$ cat config.mk
export PLATFORM = ihp-sg13g2
export DESIGN_NAME = adma_atx_split
export DESIGN_NICKNAME = d
export VERILOG_FILES = /design/src/rtl/adma_atx_split.sv
export SDC_FILE = /design/constraint.sdc
export NUM_CORES = 1
export LEC_CHECK = 0
export BUFFER_PORTS_ARGS = -buffer_cell sg13g2_buf_2
export CAP_MARGIN = 20
export CORE_ASPECT_RATIO = 1.1
export CORE_MARGIN = 20
export CORE_UTILIZATION = 35
export DETAILED_ROUTE_END_ITERATION = 10
export MAX_ROUTING_LAYER = Metal4
export PLACE_DENSITY = 0.62
export SLEW_MARGIN = 15
export SYNTH_ARGS = -nofsm -noshare
export SYNTH_HDL_FRONTEND = slang
export SYNTH_SLANG_ARGS = --single-unit
$ cat constraint.sdc
create_clock -name clk -period 6 [get_ports clk]
set_input_delay 0.3 -clock clk [delete_from_list [all_inputs] [get_ports clk]]
set_output_delay 0.3 -clock clk [all_outputs]
set_load 0.05 [all_outputs]
$ cat src/rtl/adma_atx_split.sv
// adma_atx_split
//   Splits one DMA transaction (src, dst, beat count) into a stream of AXI
//   AR/AW burst descriptors. Each burst is limited by the remaining beats,
//   the per-burst word cap, the AXI len range and the 2^BOUNDARY_W-byte page
//   of every INCR side. One descriptor is issued per atx_vld/atx_rdy handshake.
//
// Ports
//   clk, rst                  clock, asynchronous active-high reset
//   tx_src_addr/tx_dst_addr   transaction start addresses (beat-aligned)
//   tx_len                    transaction beats minus one
//   tx_vld/tx_rdy             transaction handshake
//   atx_id                    ID for all bursts of the transaction
//   atx_src_burst/dst_burst   burst types (01 INCR, anything else FIXED)
//   atx_wd_per_burst          max beats per burst minus one
//   arid/awid, araddr/awaddr, arlen/awlen, arburst/awburst
//                             burst descriptor payload
//   atx_vld/atx_rdy           descriptor handshake
//   atx_last                  descriptor is last of the transaction
//   atx_start/atx_start_last  descriptor handshake / last-descriptor handshake
//   busy                      transaction in progress
module adma_atx_split #(
  parameter int unsigned SRC_ADDR_W   = 32,
  parameter int unsigned DST_ADDR_W   = 32,
  parameter int unsigned DMA_LENGTH_W = 16,
  parameter int unsigned MST_ID_W     = 5,
  parameter int unsigned ATX_LEN_W    = 8,
  parameter int unsigned DATA_W       = 32,
  parameter int unsigned BOUNDARY_W   = 12
) (
  input  logic                    clk,
  input  logic                    rst,
  input  logic [SRC_ADDR_W-1:0]   tx_src_addr,
  input  logic [DST_ADDR_W-1:0]   tx_dst_addr,
  input  logic [DMA_LENGTH_W-1:0] tx_len,
  input  logic                    tx_vld,
  output logic                    tx_rdy,
  input  logic [MST_ID_W-1:0]     atx_id,
  input  logic [1:0]              atx_src_burst,
  input  logic [1:0]              atx_dst_burst,
  input  logic [DMA_LENGTH_W-1:0] atx_wd_per_burst,
  output logic [MST_ID_W-1:0]     arid,
  output logic [SRC_ADDR_W-1:0]   araddr,
  output logic [ATX_LEN_W-1:0]    arlen,
  output logic [1:0]              arburst,
  output logic [MST_ID_W-1:0]     awid,
  output logic [DST_ADDR_W-1:0]   awaddr,
  output logic [ATX_LEN_W-1:0]    awlen,
  output logic [1:0]              awburst,
  output logic                    atx_vld,
  input  logic                    atx_rdy,
  output logic                    atx_last,
  output logic                    atx_start,
  output logic                    atx_start_last,
  output logic                    busy
);

  localparam int unsigned SIZE = $clog2(DATA_W / 8);
  localparam int unsigned RW   = DMA_LENGTH_W + 1;
  localparam int unsigned CW0  = (RW > BOUNDARY_W + 1) ? RW : BOUNDARY_W + 1;
  localparam int unsigned CW   = (CW0 > ATX_LEN_W + 1) ? CW0 : ATX_LEN_W + 1;

  typedef enum logic {
    ST_IDLE,
    ST_ISSUE
  } state_t;

  state_t state, state_nxt;

  // Registered state of the descriptor currently presented
  logic [SRC_ADDR_W-1:0]   src_q;
  logic [DST_ADDR_W-1:0]   dst_q;
  logic [RW-1:0]           rem_q;
  logic [ATX_LEN_W:0]      cap_q;
  logic [MST_ID_W-1:0]     id_q;
  logic [1:0]              sburst_q;
  logic [1:0]              dburst_q;
  logic [ATX_LEN_W-1:0]    len_q;
  logic                    last_q;

  // Values for the next descriptor
  logic                    load;
  logic [SRC_ADDR_W-1:0]   ld_src;
  logic [DST_ADDR_W-1:0]   ld_dst;
  logic [RW-1:0]           ld_rem;
  logic [CW-1:0]           ld_cap;
  logic                    ld_sinc;
  logic                    ld_dinc;
  logic [CW-1:0]           cur_n;
  logic [CW-1:0]           n_nxt;
  logic [CW-1:0]           wd_c;
  logic [CW-1:0]           lmax_c;

  // Beats left until the end of the page holding the given offset.
  function automatic logic [CW-1:0] page_beats(input logic [BOUNDARY_W-1:0] off);
    logic [BOUNDARY_W:0] bytes;
    bytes = {1'b1, {BOUNDARY_W{1'b0}}} - {1'b0, off};
    return CW'(bytes >> SIZE);
  endfunction

  function automatic logic [CW-1:0] burst_beats(
    input logic [CW-1:0]         rem,
    input logic [CW-1:0]         cap,
    input logic [BOUNDARY_W-1:0] s_off,
    input logic [BOUNDARY_W-1:0] d_off,
    input logic                  s_inc,
    input logic                  d_inc
  );
    logic [CW-1:0] n;
    logic [CW-1:0] pb;
    n = rem;
    if (cap < n) n = cap;
    if (s_inc) begin
      pb = page_beats(s_off);
      if (pb < n) n = pb;
    end
    if (d_inc) begin
      pb = page_beats(d_off);
      if (pb < n) n = pb;
    end
    return n;
  endfunction

  assign atx_vld        = (state == ST_ISSUE);
  assign busy           = (state == ST_ISSUE);
  assign tx_rdy         = (state == ST_IDLE);
  assign atx_start      = atx_vld & atx_rdy;
  assign atx_start_last = atx_start & last_q;
  assign atx_last       = last_q;

  assign araddr  = src_q;
  assign awaddr  = dst_q;
  assign arlen   = len_q;
  assign awlen   = len_q;
  assign arid    = id_q;
  assign awid    = id_q;
  assign arburst = sburst_q;
  assign awburst = dburst_q;

  assign cur_n  = CW'(len_q) + CW'(1);
  assign wd_c   = CW'(atx_wd_per_burst);
  assign lmax_c = CW'({ATX_LEN_W{1'b1}});

  // The next descriptor's beat count is derived from the advanced (or freshly
  // accepted) state so it can be registered and presented one cycle later.
  always_comb begin
    load    = 1'b0;
    ld_src  = src_q;
    ld_dst  = dst_q;
    ld_rem  = rem_q;
    ld_cap  = CW'(cap_q);
    ld_sinc = (sburst_q == 2'b01);
    ld_dinc = (dburst_q == 2'b01);
    if (state == ST_IDLE) begin
      load    = tx_vld;
      ld_src  = tx_src_addr;
      ld_dst  = tx_dst_addr;
      ld_rem  = RW'(tx_len) + RW'(1);
      ld_cap  = ((wd_c > lmax_c) ? lmax_c : wd_c) + CW'(1);
      ld_sinc = (atx_src_burst == 2'b01);
      ld_dinc = (atx_dst_burst == 2'b01);
    end else begin
      load = atx_start & ~last_q;
      if (ld_sinc) ld_src = src_q + (SRC_ADDR_W'(cur_n) << SIZE);
      if (ld_dinc) ld_dst = dst_q + (DST_ADDR_W'(cur_n) << SIZE);
      ld_rem = rem_q - RW'(cur_n);
    end
    n_nxt = burst_beats(CW'(ld_rem), ld_cap, ld_src[BOUNDARY_W-1:0],
                        ld_dst[BOUNDARY_W-1:0], ld_sinc, ld_dinc);
  end

  always_comb begin
    state_nxt = state;
    case (state)
      ST_IDLE:  if (tx_vld) state_nxt = ST_ISSUE;
      ST_ISSUE: if (atx_start_last) state_nxt = ST_IDLE;
      default:  state_nxt = ST_IDLE;
    endcase
  end

  always_ff @(posedge clk or posedge rst) begin
    if (rst) state <= ST_IDLE;
    else     state <= state_nxt;
  end

  always_ff @(posedge clk or posedge rst) begin
    if (rst) begin
      src_q    <= '0;
      dst_q    <= '0;
      rem_q    <= '0;
      cap_q    <= '0;
      id_q     <= '0;
      sburst_q <= '0;
      dburst_q <= '0;
      len_q    <= '0;
      last_q   <= 1'b0;
    end else if (load) begin
      src_q  <= ld_src;
      dst_q  <= ld_dst;
      rem_q  <= ld_rem;
      cap_q  <= ld_cap[ATX_LEN_W:0];
      len_q  <= ATX_LEN_W'(n_nxt - CW'(1));
      last_q <= (n_nxt == CW'(ld_rem));
      if (state == ST_IDLE) begin
        id_q     <= atx_id;
        sburst_q <= atx_src_burst;
        dburst_q <= atx_dst_burst;
      end
    end else if (atx_start_last) begin
      last_q <= 1'b0;
    end
  end

endmodule

==> flow_summary.yaml, run 1 <==
outcome:
  status: "finished, violations left"
  violations: "max-fanout violations"
floorplan:
  dieArea_mm2: 0.08385
  tap_cells: 0
  die_h_um: 301.7
  io-pin-count: 209
  fp-row-count: 68
  initial_utilization_pct: 35.68
  dieWidth_um: 277.9
  core_mm2: 0.06107
route:
  dr_wl_metal3_mm: 27.82
  wire_per_inst_um: 32.08
  drc: 0
  drt-total-wl_mm: 59.19
  wl_metal4_mm: 2.625
  dr.first_iter.drc_count: 791
  dr.pass1.iters: 5
  wl_metal2_mm: 28.75
  ant_nets: 0
  viasPerCell: 6.873
  via_count: 12680
synth:
  seq_area_frac_synth_pct: 24.50
  syn_inst: 1721
  yosysWarningCount: 1
  synth.avg_cell_area_um2: 12.66
  synth_area_mm2: 0.02179
  synth.ff_latch_count: 109
  ys_types: 40
  synthesis.nets: 1830
timing:
  clock_skew_ps: 18.22
  tns_ps: 0
  post-route-period-util_pct: 89.48
  holdWs_ps: 184.5
  period_needed_ps: 5369
  hold_viol_final: 0
  drv_fanout: 1
  tightest_slew_ps: 601.6
  rsz0062_at_grt: "no"
  slew_violations: 0
  max_freq_mhz: 186.3
  slew-limit-headroom_pct: 76.01
  finalSetupViolCount: 0
place:
  io_buffer_count: 208
  post-dp-hpwl_mm: 49.36
  place_congestion: 0.7350
finish:
  final_nets: 1953
  num_antenna_cells: 0
  areaGrowthSynthToFinish_pct: 4.654
  final_util_pct: 37.34
  num-fill-cells: 4005
  final_cell_mix: "208 x buf_2, 178 x o21ai_1, 157 x nand2_1"
  drive_above_1_share_pct: 14.85
  final_common_cell: "buf_2"
pwr:
  p_leak_nw: 2487
  vdd_drop_max_uv: 4804
  power_per_cell_area_mw_per_mm2: 220.2
job:
  maxCapViolCount: 0
min_path:
  worstHoldPathCells: 2
  hold_class: "in2reg"
global_route:
  grt_busiest_layer: "Metal2"
  grt_pass1_wl_mm: 88.78
  metal4_usage_pct: 0.1139
  antenna_found_initial: 0
  metal2_usage_pct: 21.70
  grt_usage_pct: 12.61
  grt_pass1_vias: 12590
  grt_use_metal3_pct: 15.28
  overflow: 0
  grt_max_degree: 17
cts:
  cts_root_buf: "buf_8"
  ctsHoldBuffers: 0
  cts_setup_buffers: 0
  clock_sinks: 109
  clk_path_buf_depth: 2
  cts-htree-levels: 4
  tritoncts: "built"
  clk_pin_slew_ps: 30
  ctsResizeCount: 0
  clock_latency_ps: 310
  numCtsBuffers: 17
setup_path:
  path_class: "reg2reg"
  crit_arrival_ps: 5530
  crit_path_start_kind: "flip-flop"
  required_ps: 6170
  worst_r2r_path_depth: 24
  cp_max_fo: 8
  crit_path_end_kind: "flip-flop"
final cells by class:
type | count | area (um^2) | area share (%)
Multi-Input combinational cell | 1301 | 13440 | 58.93
Sequential cell | 109 | 5340 | 23.41
Timing Repair Buffer | 342 | 2859 | 12.54
Clock buffer | 17 | 749.3 | 3.286
Inverter | 73 | 402.8 | 1.766
Clock inverter | 3 | 16.33 | 0.07160
power breakdown:
part | internal, W | total (W) | switching, W
clock network | 0.000401 | 0.000638 | 0.000235
logic | 0.00107 | 0.00309 | 0.00202
registers | 0.00117 | 0.00130 | 0.000128
metal layers:
layer | vias to the layer above | part of all wire [%]
Metal1 | 6266 | -
Metal2 | 6001 | 49
Metal3 | 413 | 47
Metal4 | 0 | 4.4
Metal5 | - | 0
per-stage QoR:
step                      total power, W  instances  cell area, um^2  setup slack (ps)
after floorplan                 0.003789       1721            21790              2157
after global placement          0.004284       1825            22040              1091
after detailed placement        0.004314       1825            22040             831.8
after CTS                       0.004963       1845            22810             754.3
after global routing            0.005317       1845            22810             231.6
final                           0.005022       1845            22810             631.3
state kept, by name, summed over array words and instances (netlist names):
signal    cells
atx_vld       1
arburst       2
arlen         8
awaddr       32
atx_last      1
arid          5
awburst       2
cap_q         9
araddr       32
rem_q        17
kinds of logic after synthesis:
family                 count (synthesis)  synth area share [%]
AND/OR/NAND/NOR                      714                 30.04
flip-flops                           109                 24.50
AO/OA/AOI/OAI                        440                 20.88
XOR/XNOR                              90                 5.995
buffers and inverters                311                 13.83
multiplexers                          57                 4.754
critical path: stages, from the launching register on:
cell	delay, ps
dfrbpq_1	240
buf_1	150
nand4_1	470
nor3_2	250
nor2_2	110
and3_1	150
or3_1	220
a221oi_1	450
mux2_1	260
a21o_1	150
nor4_2	250
nand2_1	280
nor2_2	160
buf_1	160
mux2_1	260
nor2_2	130
buf_1	200
mux2_1	200
o21ai_1	210
a21oi_2	190
buf_1	200
mux2_1	180
nor2_1	50
or4_1	210
o21ai_1	100
Yosys cell counts, drive strengths merged:
cell type,number,share of area (%)
a221oi,51,3.4
nor3,47,2.2
or4,11,0.73
a21oi,135,6.0
xnor2,64,4.3
nor4,28,1.6
mux2,57,4.8
and2,33,1.4
and3,26,1.5
xor2,26,1.7
a21o,34,2.0
and4,16,1.1
nand3b,12,0.70
nand3,89,3.7
nand2b,46,1.9
or2,20,0.83
buf,238,12
dfrbpq,109,25
o21ai,178,7.4
inv,73,1.8
nor2b,29,1.2
nor2,141,4.9
or3,15,0.88
nand4,39,1.9
a22oi,42,2.1
nand2,162,5.5
final timing paths:
kind	from	to	slack, ps
worst max-delay path	arlen[1]	atx_last	630
worst min-delay path	atx_id[1]	arid[1]	180
worst max register to register	arlen[1]	atx_last	630
worst min register to register	cap_q[0]	cap_q[0]	290
max in group asynchronous	rst	cap_q[3]	4670
min in group asynchronous	rst	araddr[21]	290
(Power assumes the default switching activity.)
==> run 2, diff against run 1 <==
==> constraint.sdc (replaced) <==
create_clock -name clk -period 6 [get_ports clk]
set_input_delay 1.2 -clock clk [delete_from_list [all_inputs] [get_ports clk]]
set_output_delay 1.2 -clock clk [all_outputs]
set_load 0.05 [all_outputs]
==> run 2 against run 1 <==
Effect of this change:
- the run still ends with max-fanout violations unresolved
- total power about the same
- sequential share of layout area is the same
- non-clock buffer count unchanged
- sequential power about the same
- critical path type is now in2reg
- largest power group unchanged
==> flow_summary.yaml, run 2 (synthesis gave the netlist of run 1 again) <==
outcome:
  status: "finished, violations left"
  violations: "max-fanout violations"
route:
  dr.first_iter.drc_count: 817
  viasPerCell: 6.918
  drt-total-wl_mm: 60.09
  dr_wl_metal3_mm: 28.03
  top_layer_used: "Metal4"
  ant_nets: 0
  wl_metal4_mm: 3.105
  wire_per_inst_um: 32.57
  dr.pass1.iters: 5
  drc: 0
  via_count: 12760
  wl_metal2_mm: 28.96
finish:
  drive_above_1_share_pct: 14.85
  final_cell_mix: "208 x buf_2, 178 x o21ai_1, 157 x nand2_1"
  areaGrowthSynthToFinish_pct: 4.654
  final_nets: 1953
  final_common_cell: "buf_2"
  num_antenna_cells: 0
global_route:
  grt_pass1_wl_mm: 90.15
  grt_usage_pct: 12.84
  antenna_found_initial: 0
  overflow: 0
  grt_pass1_vias: 12660
  grt_max_degree: 17
cts:
  numCtsBuffers: 17
  clock_latency_ps: 320
  tritoncts: "built"
  clock_sinks: 109
  cts_root_buf: "buf_8"
  cts-htree-levels: 4
  ctsResizeCount: 0
  clk_pin_slew_ps: 30
  ctsHoldBuffers: 0
  clk_path_buf_depth: 2
  cts_setup_buffers: 0
place:
  preCtsSetupSlack_ps: 655.5
  io_buffer_count: 208
  post-dp-hpwl_mm: 49.59
  place_congestion: 0.7347
pwr:
  power_per_cell_area_mw_per_mm2: 220.0
  p_leak_nw: 2471
  total_power_w: 0.005017
  vdd_drop_max_uv: 5499
min_path:
  hold_class: "reg2reg"
setup_path:
  crit_arrival_ps: 5260
  required_ps: 6170
  cp_max_fo: 8
  crit_path_start_kind: "input pin"
  crit_path_end_kind: "flip-flop"
  path_class: "in2reg"
timing:
  clock_skew_ps: 24.80
  slew_violations: 0
  max_freq_mhz: 196.2
  tightest_slew_ps: 540.7
  setup_ws_ps: 903.6
  tns_ps: 0
  slew-limit-headroom_pct: 78.43
  drv_fanout: 1
  post-route-period-util_pct: 84.94
  rsz0062_at_grt: "no"
  finalSetupViolCount: 0
  period_needed_ps: 5096
  hold_viol_final: 0
floorplan:
  dieWidth_um: 277.9
  dieArea_mm2: 0.08385
  initial_utilization_pct: 35.68
  io-pin-count: 209
  die_h_um: 301.7
  core_mm2: 0.06107
  fp-row-count: 68
  tap_cells: 0
job:
  maxCapViolCount: 0
-- run 2: metrics by stage --
| stage | util, % | std cells | hold WS [ps] | area (um^2) |
|---|---|---|---|---|
| 6_report | 37.34 | 1845 | 288.9 | 22810 |
| 5_1_grt | 37.34 | 1845 | 314.5 | 22810 |
| 4_1_cts | 37.34 | 1845 | 288.0 | 22810 |
| 3_5_place_dp | 36.09 | 1825 | 279.0 | 22040 |
| 3_3_place_gp | 36.09 | 1825 | 275.4 | 22040 |
| 2_1_floorplan | - | 1721 | 262.1 | 21790 |
-- run 2: worst max-delay path: stages --
cell and delay, ps:
buf_2 90, and4_1 310, nand4_1 260, inv_1 90, and4_1 210, nand4_1 150
xnor2_1 130, a22oi_1 110, nand4_1 150, nor4_2 210, nand2_1 260, nor2_2 140
buf_1 150, mux2_1 260, o21ai_1 270, nand3_1 170, a221oi_1 200, a21oi_2 170
buf_1 200, mux2_1 190, nor2_1 50, or4_1 220, o21ai_1 80
-- run 2: path summary, 6_finish.rpt --
kind	slack, ps	from	to	cells after the start
worst max-delay path	900	tx_len[0]	atx_last	23
worst min-delay path	290	cap_q[8]	cap_q[8]	2
worst max register to register	910	arlen[1]	atx_last	22
worst min register to register	290	cap_q[8]	cap_q[8]	2
max in group asynchronous	3910	rst	araddr[2]	5
min in group asynchronous	1230	rst	araddr[18]	2
-- run 2: final cells by class --
class                      instances  area [um^2]
clock inverter                     3        16.33
sequential                       109         5340
timing repair buffer             342         2859
fill                            4084        38270
inverter                          73        402.8
clock buffer                      17        749.3
multi-input combinational       1301        13440
-- run 2: per-layer routing --
metal	global-route usage, %	vias to the layer above
Metal1	-	6277
Metal2	22.38	6035
Metal3	15.21	451
Metal4	0.2744	0
Metal5	-	-
-- run 2: where the power goes --
group / internal, W / total (W) / switching (W)
logic: 0.00107 / 0.00309 / 0.00201
registers: 0.00117 / 0.00129 / 0.000122
clock network: 0.000402 / 0.000641 / 0.000237
total: 0.00264 / 0.00502 / 0.00237
==> run 3, diff against run 2 <==
- ABC_AREA: not set -> 1
- PLACE_DENSITY: 0.62 -> 0.66
- clock period: 6 -> 4.68 ns (I/O delays scaled with it)
==> run 3 against run 2 <==
Effect of this change:
- the run ends with max-fanout violations, negative setup slack unresolved
- global-route usage down 1.2 points
- sequential share of layout area grew 3.8 points
- core utilization increased by 6.9 points
- clock power up 26%
- sequential power up 50%
- hold slack better by 19 ps
- worst setup slack got worse by 980 ps
- critical path type unchanged
- critical endpoint unchanged
- largest cell class unchanged
- highest routed layer unchanged
==> flow_summary.yaml, run 3 <==
outcome:
  status: "finished, violations left"
  violations: "max-fanout violations, negative setup slack"
route:
  wire_per_inst_um: 24.68
  ant_nets: 0
  drt-total-wl_mm: 42.17
  via_count: 9548
  drc: 0
  viasPerCell: 5.587
  dr.pass1.iters: 5
  dr.first_iter.drc_count: 383
timing:
  hold_viol_final: 0
  rsz0062_at_grt: "yes"
  max_freq_mhz: 210.4
  clock_skew_ps: 18.47
  tightest_slew_ps: 378.6
  setup_ws_ps: -71.88
  post-route-period-util_pct: 101.5
  period_needed_ps: 4752
  slew_violations: 0
  drv_fanout: 1
  finalSetupViolCount: 2
  slew-limit-headroom_pct: 84.90
floorplan:
  io-pin-count: 209
  core_mm2: 0.04441
  dieWidth_um: 242.9
  tap_cells: 0
  dieArea_mm2: 0.06391
  die_h_um: 263.1
  fp-row-count: 58
  initial_utilization_pct: 35.68
place:
  preCtsSetupSlack_ps: -231.6
  io_buffer_count: 208
  dpl-instance-area_mm2: 0.01839
  post-dp-hpwl_mm: 35.26
  place_inst: 1658
  place_congestion: 0.6841
synth:
  syn_inst: 1347
  synth_ff_type: "dfrbpq_1"
  synthesis.nets: 1456
  synth_area_mm2: 0.01584
  synth.most_common_cell: "nand2_1"
  synthTopCellsByArea: "dfrbpq_1 34%, nand2_1 12%, a21oi_1 8.0%, nor2_1 7.6%, inv_1 6.4%"
  synth.ff_latch_count: 109
  synth_common_cells: "264 x nand2_1, 187 x inv_1, 166 x nor2_1"
  yosysWarningCount: 1
  synth.avg_cell_area_um2: 11.76
  synth_top_cell_by_area: "dfrbpq_1"
  ys_types: 33
  seq_area_frac_synth_pct: 33.71
  synth_top_area_share_pct: 33.71
cts:
  ctsHoldBuffers: 0
  numCtsBuffers: 17
  clk_path_buf_depth: 2
  tritoncts: "built"
  clock_sinks: 109
  cts_root_buf: "buf_8"
  cts-htree-levels: 4
  clk_pin_slew_ps: 30
  clock_latency_ps: 310
pwr:
  vdd_drop_max_uv: 9709
  power_per_cell_area_mw_per_mm2: 311.8
  p_leak_nw: 1633
global_route:
  grt_pass1_wl_mm: 62.09
  grt_max_degree: 17
  grt_pass1_vias: 9331
  antenna_found_initial: 0
  grt_usage_pct: 11.60
  overflow: 0
finish:
  final_cell_mix: "245 x nand2_1, 217 x buf_2, 187 x inv_1"
  num_antenna_cells: 0
  stdcell_count: 1709
  num-fill-cells: 2875
  areaGrowthSynthToFinish_pct: 24.12
  final_nets: 1817
  drive_above_1_share_pct: 20.83
  design_area_mm2: 0.01966
  final_common_cell: "nand2_1"
setup_path:
  critPathMaxStageDelay_ps: 170
  path_class: "in2reg"
  required_ps: 4880
  crit_path_end_kind: "flip-flop"
  path_common_cell: "nor2_2"
  crit_path_start_kind: "input pin"
  crit_arrival_ps: 4950
  cp_max_fo: 8
  cp_slowest_cell: "nor4_2"
min_path:
  hold_class: "reg2reg"
job:
  maxCapViolCount: 0
run 3: cell types whose count changed after synthesis, sizes merged, moves of 36 or more:
cell and delta:
nand4 -36, mux2 -45, buf -173, inv +129, nor2 +40, a221oi -51
nand2 +131, o21ai -109
run 3: metal layers:
metal / up-vias / GRT usage, % / wire [um]
Metal1: 5117 / - / -
Metal2: 4216 / 19.69 / 21040
Metal3: 215 / 14.21 / 19530
Metal4: 0 / 0.1967 / 1598
Metal5: - / - / 0
run 3: repair_timing:
action,CTS,global route
setup endpoints to repair,0,19
resized for setup,0,52
setup buffers,0,33
hold endpoints to repair,0,0
run 3: critical path: cells and delay by family:
kind | cells | cell delay, ps
xor gates and xnor gates | 1 | 120
AOI/OAI and AO/OA | 7 | 740
buffers and inverters | 14 | 1080
and+or+nand+nor | 26 | 2080
run 3: stage by stage:
| step | hold slack, ps | total power, W | util (%) | setup TNS (ps) |
|---|---|---|---|---|
| CTS | 308.3 | 0.006014 | 43.13 | 0 |
| global route | 324.3 | 0.006539 | 44.28 | -1848 |
| global placement | 291.9 | 0.005130 | 41.41 | -228.6 |
| detailed placement | 295.2 | 0.005186 | 41.41 | -1001 |
| floorplan | 281.4 | 0.004269 | - | 0 |
| finish | 307.8 | 0.006131 | 44.28 | -80.86 |
run 3: kinds of logic (layout without fill, tap and decap cells):
| group | after synthesis | in the layout | share of synthesized area, % |
|---|---|---|---|
| simple gates | 629 | 629 | 32.39 |
| buf+inv | 267 | 629 | 11.02 |
| flops | 109 | 109 | 33.71 |
| compound gates | 284 | 284 | 17.29 |
| mux | 12 | 12 | 1.374 |
| xor+xnor | 46 | 46 | 4.215 |
run 3: layout make-up:
type                       count  area (um^2)  area share (%)
multi-input combinational    971         8876           45.14
sequential                   109         5342           27.16
timing repair buffer         407         3538           17.99
inverter                     202         1143           5.813
clock buffer                  17        749.3           3.811
clock inverter                 3        16.33         0.08304
run 3: worst paths after layout:
kind                                start         end  slack [ps]  cells past startpoint
worst min register to register   cap_q[7]    cap_q[7]         310                      2
max in group asynchronous             rst   araddr[0]        2700                      6
worst max register to register   arlen[1]    atx_last         100                     45
worst max-delay path            tx_len[0]    atx_last         -70                     48
worst min-delay path             cap_q[7]    cap_q[7]         310                      2
min in group asynchronous             rst  araddr[28]         920                      2
run 3: where the power goes:
group          internal, W  total, W  switching, W
clock             0.000515  0.000807      0.000291
sequential         0.00174   0.00194      0.000193
combinational      0.00117   0.00339       0.00222
total              0.00343   0.00613       0.00270
